$ cat src/rtl/axis_pkt_arbiter.sv
// Packet-aware round-robin arbiter: N_SRC AXI-Stream sources share one output,
// with the grant held for a whole packet and a beat limit that force-terminates runaway packets.
module axis_pkt_arbiter #(
   parameter int N_SRC     = 4,
   parameter int DATA_W    = 32,
   parameter int MAX_BEATS = 16
) (
   input  logic                          clk,
   input  logic                          reset,
   input  logic [N_SRC*DATA_W-1:0]       s_data,
   input  logic [N_SRC-1:0]              s_valid,
   output logic [N_SRC-1:0]              s_ready,
   input  logic [N_SRC-1:0]              s_last,
   output logic [DATA_W-1:0]             m_data,
   output logic                          m_valid,
   input  logic                          m_ready,
   output logic                          m_last,
   output logic [N_SRC-1:0]              grant,
   output logic                          busy,
   output logic [$clog2(MAX_BEATS+1)-1:0] beat_cnt,
   output logic                          err_trunc
);

   localparam int CNT_W = $clog2(MAX_BEATS + 1);
   localparam int PTR_W = (N_SRC > 1) ? $clog2(N_SRC) : 1;

   // Handshake: a beat moves on a rising edge where m_valid && m_ready; the
   // granted source sees s_ready = m_ready, every other source sees 0.
   typedef enum logic {IDLE, BUSY} state_t;

   state_t             state_q, state_d;
   logic [PTR_W-1:0]   ptr_q, ptr_d;
   logic [N_SRC-1:0]   grant_q, grant_d;
   logic [CNT_W-1:0]   beat_q, beat_d;
   logic               err_q, err_d;

   logic [DATA_W-1:0]  g_data;
   logic               g_valid;
   logic               g_last;
   logic [PTR_W-1:0]   g_idx;
   logic               at_limit;
   logic               xfer;

   logic               found;
   logic [N_SRC-1:0]   pick_oh;
   logic [PTR_W:0]     scan_sum;
   logic [PTR_W-1:0]   scan_idx;

   // Granted-source mux; grant_q is one-hot or zero, so at most one term hits.
   always_comb begin
      g_data  = '0;
      g_valid = 1'b0;
      g_last  = 1'b0;
      g_idx   = '0;
      for (int i = 0; i < N_SRC; i++) begin
         if (grant_q[i]) begin
            g_data  = s_data[i*DATA_W +: DATA_W];
            g_valid = s_valid[i];
            g_last  = s_last[i];
            g_idx   = PTR_W'(i);
         end
      end
   end

   assign busy      = (state_q == BUSY);
   assign at_limit  = (beat_q == CNT_W'(MAX_BEATS - 1));
   assign m_valid   = busy & g_valid;
   assign m_data    = busy ? g_data : '0;
   assign m_last    = busy & (g_last | at_limit);
   assign s_ready   = busy ? (grant_q & {N_SRC{m_ready}}) : '0;
   assign xfer      = m_valid & m_ready;
   assign grant     = grant_q;
   assign beat_cnt  = beat_q;
   assign err_trunc = err_q;

   // Round-robin scan starting at ptr_q; ptr_q + k stays below 2*N_SRC.
   always_comb begin
      found    = 1'b0;
      pick_oh  = '0;
      scan_sum = '0;
      scan_idx = '0;
      for (int k = 0; k < N_SRC; k++) begin
         scan_sum = {1'b0, ptr_q} + (PTR_W+1)'(k);
         if (scan_sum >= (PTR_W+1)'(N_SRC)) begin
            scan_sum = scan_sum - (PTR_W+1)'(N_SRC);
         end
         scan_idx = scan_sum[PTR_W-1:0];
         if (!found && s_valid[scan_idx]) begin
            found             = 1'b1;
            pick_oh[scan_idx] = 1'b1;
         end
      end
   end

   always_comb begin
      state_d = state_q;
      ptr_d   = ptr_q;
      grant_d = grant_q;
      beat_d  = beat_q;
      err_d   = err_q;
      case (state_q)
         IDLE: begin
            if (found) begin
               state_d = BUSY;
               grant_d = pick_oh;
               beat_d  = '0;
            end
         end
         BUSY: begin
            if (xfer) begin
               if (m_last) begin
                  state_d = IDLE;
                  grant_d = '0;
                  beat_d  = '0;
                  ptr_d   = (int'(g_idx) == N_SRC - 1) ? '0 : g_idx + 1'b1;
                  // Last forced by the beat limit rather than by the source.
                  if (!g_last) begin
                     err_d = 1'b1;
                  end
               end else begin
                  beat_d = beat_q + 1'b1;
               end
            end
         end
         default: state_d = IDLE;
      endcase
   end

   always_ff @(posedge clk or negedge reset) begin
      if (!reset) begin
         state_q <= IDLE;
         ptr_q   <= '0;
         grant_q <= '0;
         beat_q  <= '0;
         err_q   <= 1'b0;
      end else begin
         state_q <= state_d;
         ptr_q   <= ptr_d;
         grant_q <= grant_d;
         beat_q  <= beat_d;
         err_q   <= err_d;
      end
   end

endmodule

$ cat config.mk
export PLATFORM = ihp-sg13g2
export DESIGN_NAME = axis_pkt_arbiter
export DESIGN_NICKNAME = d
export VERILOG_FILES = /design/src/rtl/axis_pkt_arbiter.sv
export SDC_FILE = /design/constraint.sdc
export NUM_CORES = 1
export LEC_CHECK = 0
export BUFFER_PORTS_ARGS = -buffer_cell sg13g2_buf_2
export CAP_MARGIN = 25
export CORE_MARGIN = 18
export CORE_UTILIZATION = 44
export CTS_CLUSTER_DIAMETER = 120
export DETAILED_ROUTE_END_ITERATION = 8
export HOLD_SLACK_MARGIN = 0.06
export PLACE_DENSITY = 0.85
export SLEW_MARGIN = 20
export SYNTH_ARGS = -nofsm -noshare
export SYNTH_HDL_FRONTEND = slang
export SYNTH_SLANG_ARGS = --single-unit
$ cat constraint.sdc
create_clock -name clk -period 3.1 [get_ports clk]
set_clock_uncertainty 0.1 [all_clocks]
set_input_delay 0.62 -clock clk [delete_from_list [all_inputs] [get_ports clk]]
set_output_delay 0.62 -clock clk [all_outputs]
set_load 0.01 [all_outputs]
== Word-level counts from Yosys, hierarchy flattened ==
Index checks and enable logic that the tools add are counted.
Storage, ports and cells
  output and inout bits: 49
  input port bits: 139
  bits in latches: 0
  memories kept: 0
  word-level logic and storage cells: 113
  memory bits (writable): 0
  bits in read-only memories: 0
  register bits after elaboration: 13
Cells by class
  order comparisons: 12
  mux-type cells: 58
  divide/modulo/power cells: 0
  reductions and logical operators: 14
  bitwise logic cells: 10
  eq/ne operators: 5
  add/subtract/negate cells: 9
  shift-type cells: 0
  multiply operators: 0
Operator list (number)
  two-way mux 32 bit: 5
  two-way mux 4 bit: 8
  two-way mux 1 bit: 24
  two-way mux 5 bit: 3
  two-way mux 2 bit: 7
  < comparator 2 x 3 -> 1 bit, second input constant: 4
  OR 4 bit: 3
  case mux 5 bit (2 select lines): 1
  >= comparator 3 bit, second input constant: 3
  binary-select mux 1 bit (select 2 bit): 4
  demux 1 bit (select 2 bit): 4
  >= comparator 2 x 1 -> 1 bit, second input constant: 4
  case mux 4 bit (2 select lines): 1
  subtractor 2 x 1 -> 2 bit, second input constant: 4
  logical AND 1 bit: 7
  adder 2 x 2 -> 3 bit, second input constant: 2
  AND reduction 3 bit: 2
  adder 5 x 1 -> 5 bit, second input constant: 1
  equality test 5 x 4 -> 1 bit, second input constant: 1
  AND 4 bit: 1
  != test 2 bit, second input constant: 2
  AND reduction 4 bit: 1
  adder 2 x 1 -> 3 bit, second input constant: 1
  AND 1 bit: 3
  9 further kinds: 12

== Logic depth before layout (Yosys ltp) ==
Gate-level depths: netlist of the first run.
  depth in word-level cells: 16
  gate-level depth with buffers: 7
  mapped depth without buffers: 5

== Worst setup path after synthesis of the first run ==
OpenSTA, ideal clock, no wires.
  path kind: input to output
  start: input port s_last[3]
  end: output port m_last
  arrival time: 1.068 ns
  setup slack: 1.312 ns
  cell stages on the path: 4
  path buffers: 0
  data required time: 2.380 ns
  path through: nand2b_1 > and4_1 > or3_1 > and2_1
On the way
  cells in the longest elaborated chain, start to end: 3
RTL lines
  start, declared: line 13  | input logic [N_SRC-1:0] s_last,
  two-way mux 1 bit: line 56  | if (grant_q[i]) begin
  OR 1 bit: line 69  | assign m_last = busy & (g_last | at_limit);
  AND 1 bit: line 69
  end, declared: line 17  | output logic m_last,
Every way passes these cells.

== Worst setup path after layout of the first run ==
  start: register grant_q[1] (netlist: grant[1])
  end: output port m_data[31]
On the way
  cells in the longest elaborated chain, start to end: 4
RTL lines
  start, declared: line 33  | logic [N_SRC-1:0] grant_q, grant_d;
  start signal, assigned: line 139  | grant_q <= grant_d;
  two-way mux 32 bit (3 in series): line 56
  two-way mux 32 bit: line 68  | assign m_data = busy ? g_data : '0;
  end, declared: line 14  | output logic [DATA_W-1:0] m_data,
Every way passes these cells.

==> impl_metrics.toml, run 1 <==
[status]
status = "finished clean"

[yosys]
synth_top_area_cell = "dfrbpq_1"
synth_top_area_frac = 0.195
netlist_instances = 282
synth-seq-cells = 13
netlist_area_um2 = 3270
synthTopCellsByArea = "dfrbpq_1 (19%), a221oi_1 (15%), a21oi_1 (10%)"
yosys_warnings = 1
syn-num-nets = 421
syn_area_per_cell_um2 = 11.6
seq_area_frac_synth = 0.195
synth_cell_type_count = 26

[clocking]
cts-root-buf = "buf_4"
clkSinkCount = 13
clkTransAtPathRegs_ns = 0.05
cts_resized = 0
numCtsBuffers = 3
clock_latency_ns = 0.17
cts_setup_buffers = 0
cts_tree = "built"
hold_buffers = 0
htree_levels = 1
cts_max_path_buffers = 2

[pwr]
irDropWorstVdd_v = 0.00415
leakage_uw = 0.160
pwr_density_cell_nw_per_um2 = 342

[die]
taps = 0
initial_core_util = 0.458
rows = 22
core_um2 = 7150
die_w_um = 122
die_h_um = 122
io_pins = 188
die_area_um2 = 14900

[routing]
drtPass1Iterations = 4
wire_per_inst_um = 26.2
finalWirelength_mm = 12.7
drt_iter0_drc = 170
vias = 2779
antenna_left = 0
drc = 0
avgViaCountPerCell = 5.74

[sta]
min_period_ns = 2.29
maxSlewHeadroom = 0.867
worst_pin_slew_ns = 0.334
setup-violations-final = 0
setup_tns_ns = 0
rsz0062_at_grt = "false"
drv_fanout = 0
whs_ns = 0.186
max_freq_mhz = 437
hold_viol_final = 0
fin_crit_sh = 0.739
finalMaxSlewViolations = 0

[cells_and_area]
antenna_cells = 0
final_cell_mix = "buf_2 (187), nor2_1 (38), buf_1 (38), a21oi_1 (37)"
post-route-util = 0.706
layout.nets = 624
layout_commonest_cell = "buf_2"
area_growth_pct = 54.0
drive_gt1_frac = 0.397
final_cells = 484

[placement]
dp_cells = 480
place_congestion = 0.653
port-buffer-count = 187
hpwl_mm = 11.2

[grt]
antenna_found_initial = 0
grt_usage = 0.112
grt_max_degree = 9
grt_pass1_wl_mm = 18.9
grt_overflow = 0
grt_pass1_vias = 2758

[critical_path]
cp_data_required_time_ns = 2.38
arrival_ns = 1.57
cp_max_fo = 8
r2r_end = "grant[1]"
crit_type = "flip-flop to primary output"
start_kind = "flip-flop"
crit_start = "grant[1]"
critPathCapture = "m_data[31]"
ff2ff_path_depth = 7
reg2reg_from = "grant[1]"
endpoint_kind = "primary output"
reg2reg_slack_ns = 1.37

[min_path]
hold_path_class = "flip-flop to flip-flop"
hp-start = "beat_cnt[4]"

[job]
maxCapViolCount = 0
## through the flow
stage	total power, uW	setup WS [ns]	area [um2]
after CTS	1730	0.800	5040
after floorplan	1140	1.31	3270
after global placement	1620	1.08	4990
after detailed placement	1650	1.00	4990
final	1730	0.809	5040
after global routing	1870	0.656	5040
## power by group
| part | total (uW) | switching, uW | internal [uW] |
|---|---|---|---|
| Sequential | 350 | 46.4 | 304 |
| Combinational | 1310 | 699 | 606 |
| Clock | 71.9 | 35.2 | 36.7 |
| Total | 1730 | 780 | 947 |
## how the worst min path moves through the flow
stage | end | slack, ns | depth (start not counted)
finish | beat_cnt[4] | 0.19 | 2
floorplan | beat_cnt[4] | 0.18 | 2
CTS | beat_cnt[4] | 0.18 | 2
detailed placement | beat_cnt[4] | 0.17 | 2
global route | err_trunc | 0.20 | 1
global placement | beat_cnt[4] | 0.17 | 2
## Yosys cell counts
| cell type | count |
|---|---|
| buf_4 | 1 |
| nand2b_1 | 3 |
| o21ai_1 | 10 |
| or3_1 | 2 |
| and3_1 | 1 |
| dfrbpq_1 | 13 |
| mux2_1 | 5 |
| nor3_1 | 34 |
| a21o_1 | 7 |
| nand2_1 | 5 |
| and4_1 | 1 |
| and2_1 | 13 |
| nor2_1 | 38 |
| inv_1 | 8 |
| nand3b_1 | 2 |
| nor4_1 | 2 |
| nor2b_2 | 1 |
| nor2_2 | 1 |
| buf_1 | 23 |
| nand4_1 | 1 |
| a221oi_1 | 34 |
| or2_1 | 1 |
| nor2b_1 | 33 |
| buf_8 | 3 |
| a22oi_1 | 3 |
| a21oi_1 | 37 |
## final cells by class
type,instances,area [um2]
multi-input cells,234,2340
fillers,399,2100
repair buffers,225,1970
flip-flops and latches,13,637
clock buffers,3,43.5
inverters,8,43.5
clock inverters,1,5.44
## cells by family after synthesis
family                 share of synthesized area
muxes                                     0.0277
AOI/OAI and AO/OA                          0.318
and+or+nand+nor                            0.369
buffers and inverters                     0.0904
DFF                                        0.195
## critical path, cell delays in order, from the launching register on
cell and delay, ns:
dfrbpq_1 0.18, buf_1 0.15, buf_1 0.20, buf_1 0.20, buf_1 0.19, a221oi_1 0.12
nor3_1 0.13, a21oi_1 0.07, nor2_1 0.07, buf_2 0.09
## state kept, by name, summed over array words and instances (netlist names)
register and count:
ptr_q 2, busy 1, grant 4, err_trunc 1
beat_cnt 5
## layer usage
layer	global-route usage	wire length (um)	vias up	part of all wire
Metal3	0.163	5320	92	0.42
Metal1	-	-	1447	-
Metal5	0	0	-	0
Metal2	0.303	6910	1240	0.54
Metal4	0	464	0	0.037
(Power assumes the default switching activity.)
==> run 2: changes to the inputs <==
- CORE_UTILIZATION: 44 -> 41
- PLACE_DENSITY: 0.85 -> 0.8
- clock period: 3.1 -> 2.3 ns (I/O delays scaled with it)
==> run 2 against run 1 <==
  * Cell count grew 0.83%
  * Count of clock-buffer cells in the layout is the same
  * Global-route usage shrank 0.43 points
  * Final area grew 0.61%
  * Register-to-register slack lost 0.83 ns
  * Sequential power grew 35%
  * First-iteration DRC count grew 14%
  * Sequential cell count is the same
  * Highest routed layer unchanged
==> impl_metrics.toml, run 2 (synthesis gave the netlist of run 1 again) <==
[sta]
fin_crit_sh = 0.860
setup_ws_ns = 0.321
setup_tns_ns = 0
maxSlewHeadroom = 0.864
hold_viol_final = 0
rsz0062_at_grt = "false"
finalMaxSlewViolations = 0
max_freq_mhz = 505
drv_fanout = 0
worst_pin_slew_ns = 0.341
min_period_ns = 1.98
setup-violations-final = 0

[die]
rows = 23
io_pins = 188
die_h_um = 125
taps = 0
initial_core_util = 0.424
die_w_um = 125
die_area_um2 = 15700
core_um2 = 7720

[critical_path]
crit_type = "flip-flop to primary output"
slowest_stage = "dfrbpq_1"
crit_top_cell = "buf_2"
cp_top_family = "buffers and inverters"
arrival_ns = 1.42
path_buf_inv = 3
crit_chain = "nor2b_1, buf_2, buf_1, a221oi_1, nor3_1, a21oi_1, nor2_1, buf_2"
cp_data_required_time_ns = 1.74
worst_path_largest_cell_delay_ns = 0.24
cp_max_fo = 8
endpoint_kind = "primary output"
start_kind = "flip-flop"

[routing]
wire_per_inst_um = 26.7
antenna_left = 0
drt_iter0_drc = 193
vias = 2857
avgViaCountPerCell = 5.85
drc = 0
drtPass1Iterations = 4
finalWirelength_mm = 13.0

[status]
status = "finished clean"

[grt]
antenna_found_initial = 0
grt_pass1_wl_mm = 19.2
grt_overflow = 0
grt_usage = 0.108
grt_max_degree = 9
grt_pass1_vias = 2796

[clocking]
hold_buffers = 0
cts_max_path_buffers = 2
htree_levels = 1
clock_latency_ns = 0.17
cts_resized = 0
clkSinkCount = 13
cts_tree = "built"
cts_setup_buffers = 0
numCtsBuffers = 3
cts-root-buf = "buf_4"
clkTransAtPathRegs_ns = 0.05

[pwr]
power_uw = 2350
irDropWorstVdd_v = 0.00581
leakage_uw = 0.189
pwr_density_cell_nw_per_um2 = 462

[cells_and_area]
drive_gt1_frac = 0.395
final_cell_mix = "buf_2 (188), buf_1 (41), nor2_1 (38), a21oi_1 (37)"
largest_reg_flops = 5
layout_commonest_cell = "buf_2"
layout.nets = 628
area_growth_pct = 55.0
antenna_cells = 0

[placement]
hpwl_mm = 11.4
port-buffer-count = 187
pre_cts_slack_ns = 0.533
place_congestion = 0.612

[min_path]
hold_path_class = "flip-flop to flip-flop"

[job]
maxCapViolCount = 0
-- run 2: cell types whose count changed in the layout (fill, tap and decap cells not counted), sizes merged --
cell	previous run	this run
buf	228	232
-- run 2: layer usage --
metal   vias to the layer above  track usage  wire, um
Metal1                     1454            -         -
Metal2                     1313        0.288      7010
Metal3                       90        0.160      5570
Metal4                        0            0       432
Metal5                        -            0         0
-- run 2: tightest hold or removal path: cells and delay by family, from the launching register on --
family | cells | cell delay (ns)
flip-flops | 1 | 0.19
AO/OA/AOI/OAI | 1 | 0.03
buffers and inverters | 1 | 0.03
-- run 2: final timing paths --
check,startpoint,to,slack (ns),depth (start not counted)
worst max register to register,grant[1],grant[0],0.54,7
min in group asynchronous,reset,beat_cnt[4],0.41,1
worst max-delay path,grant[0],m_data[30],0.32,8
worst min-delay path,beat_cnt[4],beat_cnt[4],0.18,2
worst min register to register,beat_cnt[4],beat_cnt[4],0.18,2
max in group asynchronous,reset,beat_cnt[0],1.39,2
-- run 2: power breakdown --
part           internal [uW]  total (uW)  switching (uW)
combinational            826        1780             951
sequential               409         471            61.7
clock                   49.4        97.4            47.8
total                   1280        2350            1060
-- run 2: metrics by stage --
stage / cell area (um2) / instances / utilization / hold slack (ns)
2_1_floorplan: 3270 / 282 / - / 0.181
3_5_place_dp: 5020 / 484 / 0.651 / 0.172
6_report: 5070 / 488 / 0.657 / 0.184
4_1_cts: 5070 / 488 / 0.657 / 0.187
5_1_grt: 5070 / 488 / 0.657 / 0.202
3_3_place_gp: 5020 / 484 / 0.651 / 0.170
-- run 2: final cells by class --
class	count	area (um2)
Inverter	8	43.5
Sequential cell	13	637
Clock buffer	3	43.5
Clock inverter	1	5.44
Timing Repair Buffer	229	2000
Fill cell	467	2650
Multi-Input combinational cell	234	2340
==> run 3: changes to the inputs <==
- ABC_AREA: not set -> 1
==> run 3 against run 2 <==
  * Sequential cell count unchanged
  * Power fell by 1.9%
  * Hold slack better by 0.0016 ns
  * Critical endpoint is now m_data[27]
  * Wire length rose by 3.3%
  * Final area fell by 0.89%
  * First-iteration DRC count decreased by 8.8%
  * Maximum frequency rose by 2.3%
  * Via count increased by 2.0%
==> impl_metrics.toml, run 3 <==
[status]
status = "finished clean"

[grt]
antenna_found_initial = 0
grt_usage = 0.110
grt_max_degree = 9
grt_pass1_wl_mm = 19.3
grt_overflow = 0
grt_pass1_vias = 2734

[sta]
finalMaxSlewViolations = 0
setup_tns_ns = 0
rsz0062_at_grt = "false"
drv_fanout = 0
worst_pin_slew_ns = 0.255
setup-violations-final = 0
hold_viol_final = 0
fin_crit_sh = 0.841
maxSlewHeadroom = 0.898
setup_ws_ns = 0.366
max_freq_mhz = 517
min_period_ns = 1.93
whs_ns = 0.186

[routing]
drc = 0
finalWirelength_mm = 13.4
antenna_left = 0
drtPass1Iterations = 5
avgViaCountPerCell = 5.63
wire_per_inst_um = 25.9
vias = 2915
drt_iter0_drc = 176

[clocking]
cts_resized = 0
cts-root-buf = "buf_4"
cts_max_path_buffers = 2
cts_tree = "built"
cts_setup_buffers = 0
clock_latency_ns = 0.18
clkSinkCount = 13
numCtsBuffers = 3
htree_levels = 1
clkTransAtPathRegs_ns = 0.05
hold_buffers = 0

[die]
rows = 23
die_area_um2 = 15500
die_w_um = 125
core_um2 = 7680
die_h_um = 125
taps = 0
initial_core_util = 0.420
io_pins = 188

[yosys]
ys_top_cells_by_count = "a21oi_1 (70), nand2_1 (67), o21ai_1 (40)"
synth_top_area_frac = 0.198
synth.most_common_cell = "a21oi_1"
synth_cell_type_count = 22
synth_top_area_cell = "dfrbpq_1"
netlist_area_um2 = 3220
syn-num-nets = 455
synthTopCellsByArea = "dfrbpq_1 (20%), a21oi_1 (20%), nand2_1 (15%)"
seq_area_frac_synth = 0.198
synth_top_flop_cell = "dfrbpq_1"
synth-seq-cells = 13
yosys_warnings = 1
netlist_instances = 316
syn_area_per_cell_um2 = 10.2

[cells_and_area]
layout_commonest_cell = "buf_2"
layout.nets = 658
drive_gt1_frac = 0.382
final_cell_mix = "buf_2 (187), a21oi_1 (70), nand2_1 (67), o21ai_1 (40), buf_1 (34)"
antenna_cells = 0
largest_reg_flops = 5
fin_area_um2 = 5030
area_growth_pct = 56.0

[placement]
dpl-instance-area_um2 = 4980
port-buffer-count = 187
place_congestion = 0.618
hpwl_mm = 12.0
pre_cts_slack_ns = 0.565

[critical_path]
endpoint_kind = "primary output"
crit_type = "flip-flop to primary output"
arrival_ns = 1.37
crit_top_cell = "buf_1"
cp_data_required_time_ns = 1.74
slowest_stage = "dfrbpq_1"
start_kind = "flip-flop"
reg2reg_slack_ns = 0.80
worst_path_largest_cell_delay_ns = 0.20
crit_chain = "buf_1, buf_1, buf_1, buf_1, a22oi_1, a21oi_1, buf_2"
cp_max_fo = 8

[job]
maxCapViolCount = 0

[pwr]
pwr_density_cell_nw_per_um2 = 458
irDropWorstVdd_v = 0.0101
leakage_uw = 0.190

[min_path]
hold_path_class = "flip-flop to flip-flop"
[run 3: cells by family after synthesis]
| group | Yosys count | synth area share |
|---|---|---|
| and+or+nand+nor | 112 | 0.273 |
| xor gates and xnor gates | 3 | 0.0135 |
| buffers and inverters | 46 | 0.0980 |
| DFF | 13 | 0.198 |
| AOI/OAI and AO/OA | 142 | 0.418 |
[run 3: power breakdown]
part           internal (uW)  total [uW]  switching [uW]
sequential               414         470            55.7
clock                   49.5        99.6            50.0
combinational            680        1730            1050
[run 3: final timing paths]
check | startpoint | end | depth (start not counted)
worst max-delay path | grant[2] | m_data[27] | 7
worst min-delay path | err_trunc | err_trunc | 1
worst max register to register | ptr_q[1] | grant[3] | 13
worst min register to register | err_trunc | err_trunc | 1
max in group asynchronous | reset | ptr_q[0] | 2
min in group asynchronous | reset | err_trunc | 1
[run 3: worst max-delay path, delay by kind of cell, from the launching register on]
family | cells | cell delay, ns
buf+inv | 5 | 0.78
flops | 1 | 0.20
compound gates | 2 | 0.21
[run 3: layout make-up]
type / instances / area, um2
flip-flops and latches: 13 / 637
fillers: 479 / 2650
inverters: 23 / 129
clock buffers: 3 / 43.5
repair buffers: 221 / 1940
clock inverters: 1 / 5.44
multi-input cells: 257 / 2270
[run 3: through the flow]
step	power (uW)	instances	utilization
4_1_cts	2300	518	0.655
6_report	2300	518	0.655
5_1_grt	2500	518	0.655
3_3_place_gp	2160	514	0.648
3_5_place_dp	2200	514	0.648
2_1_floorplan	1480	316	-
[run 3: routing by layer]
layer,GRT usage,routed length (um),vias to the layer above
Metal3,0.165,5840,111
Metal5,0,0,-
Metal2,0.291,6830,1291
Metal4,0.00121,771,0
Metal1,-,-,1513
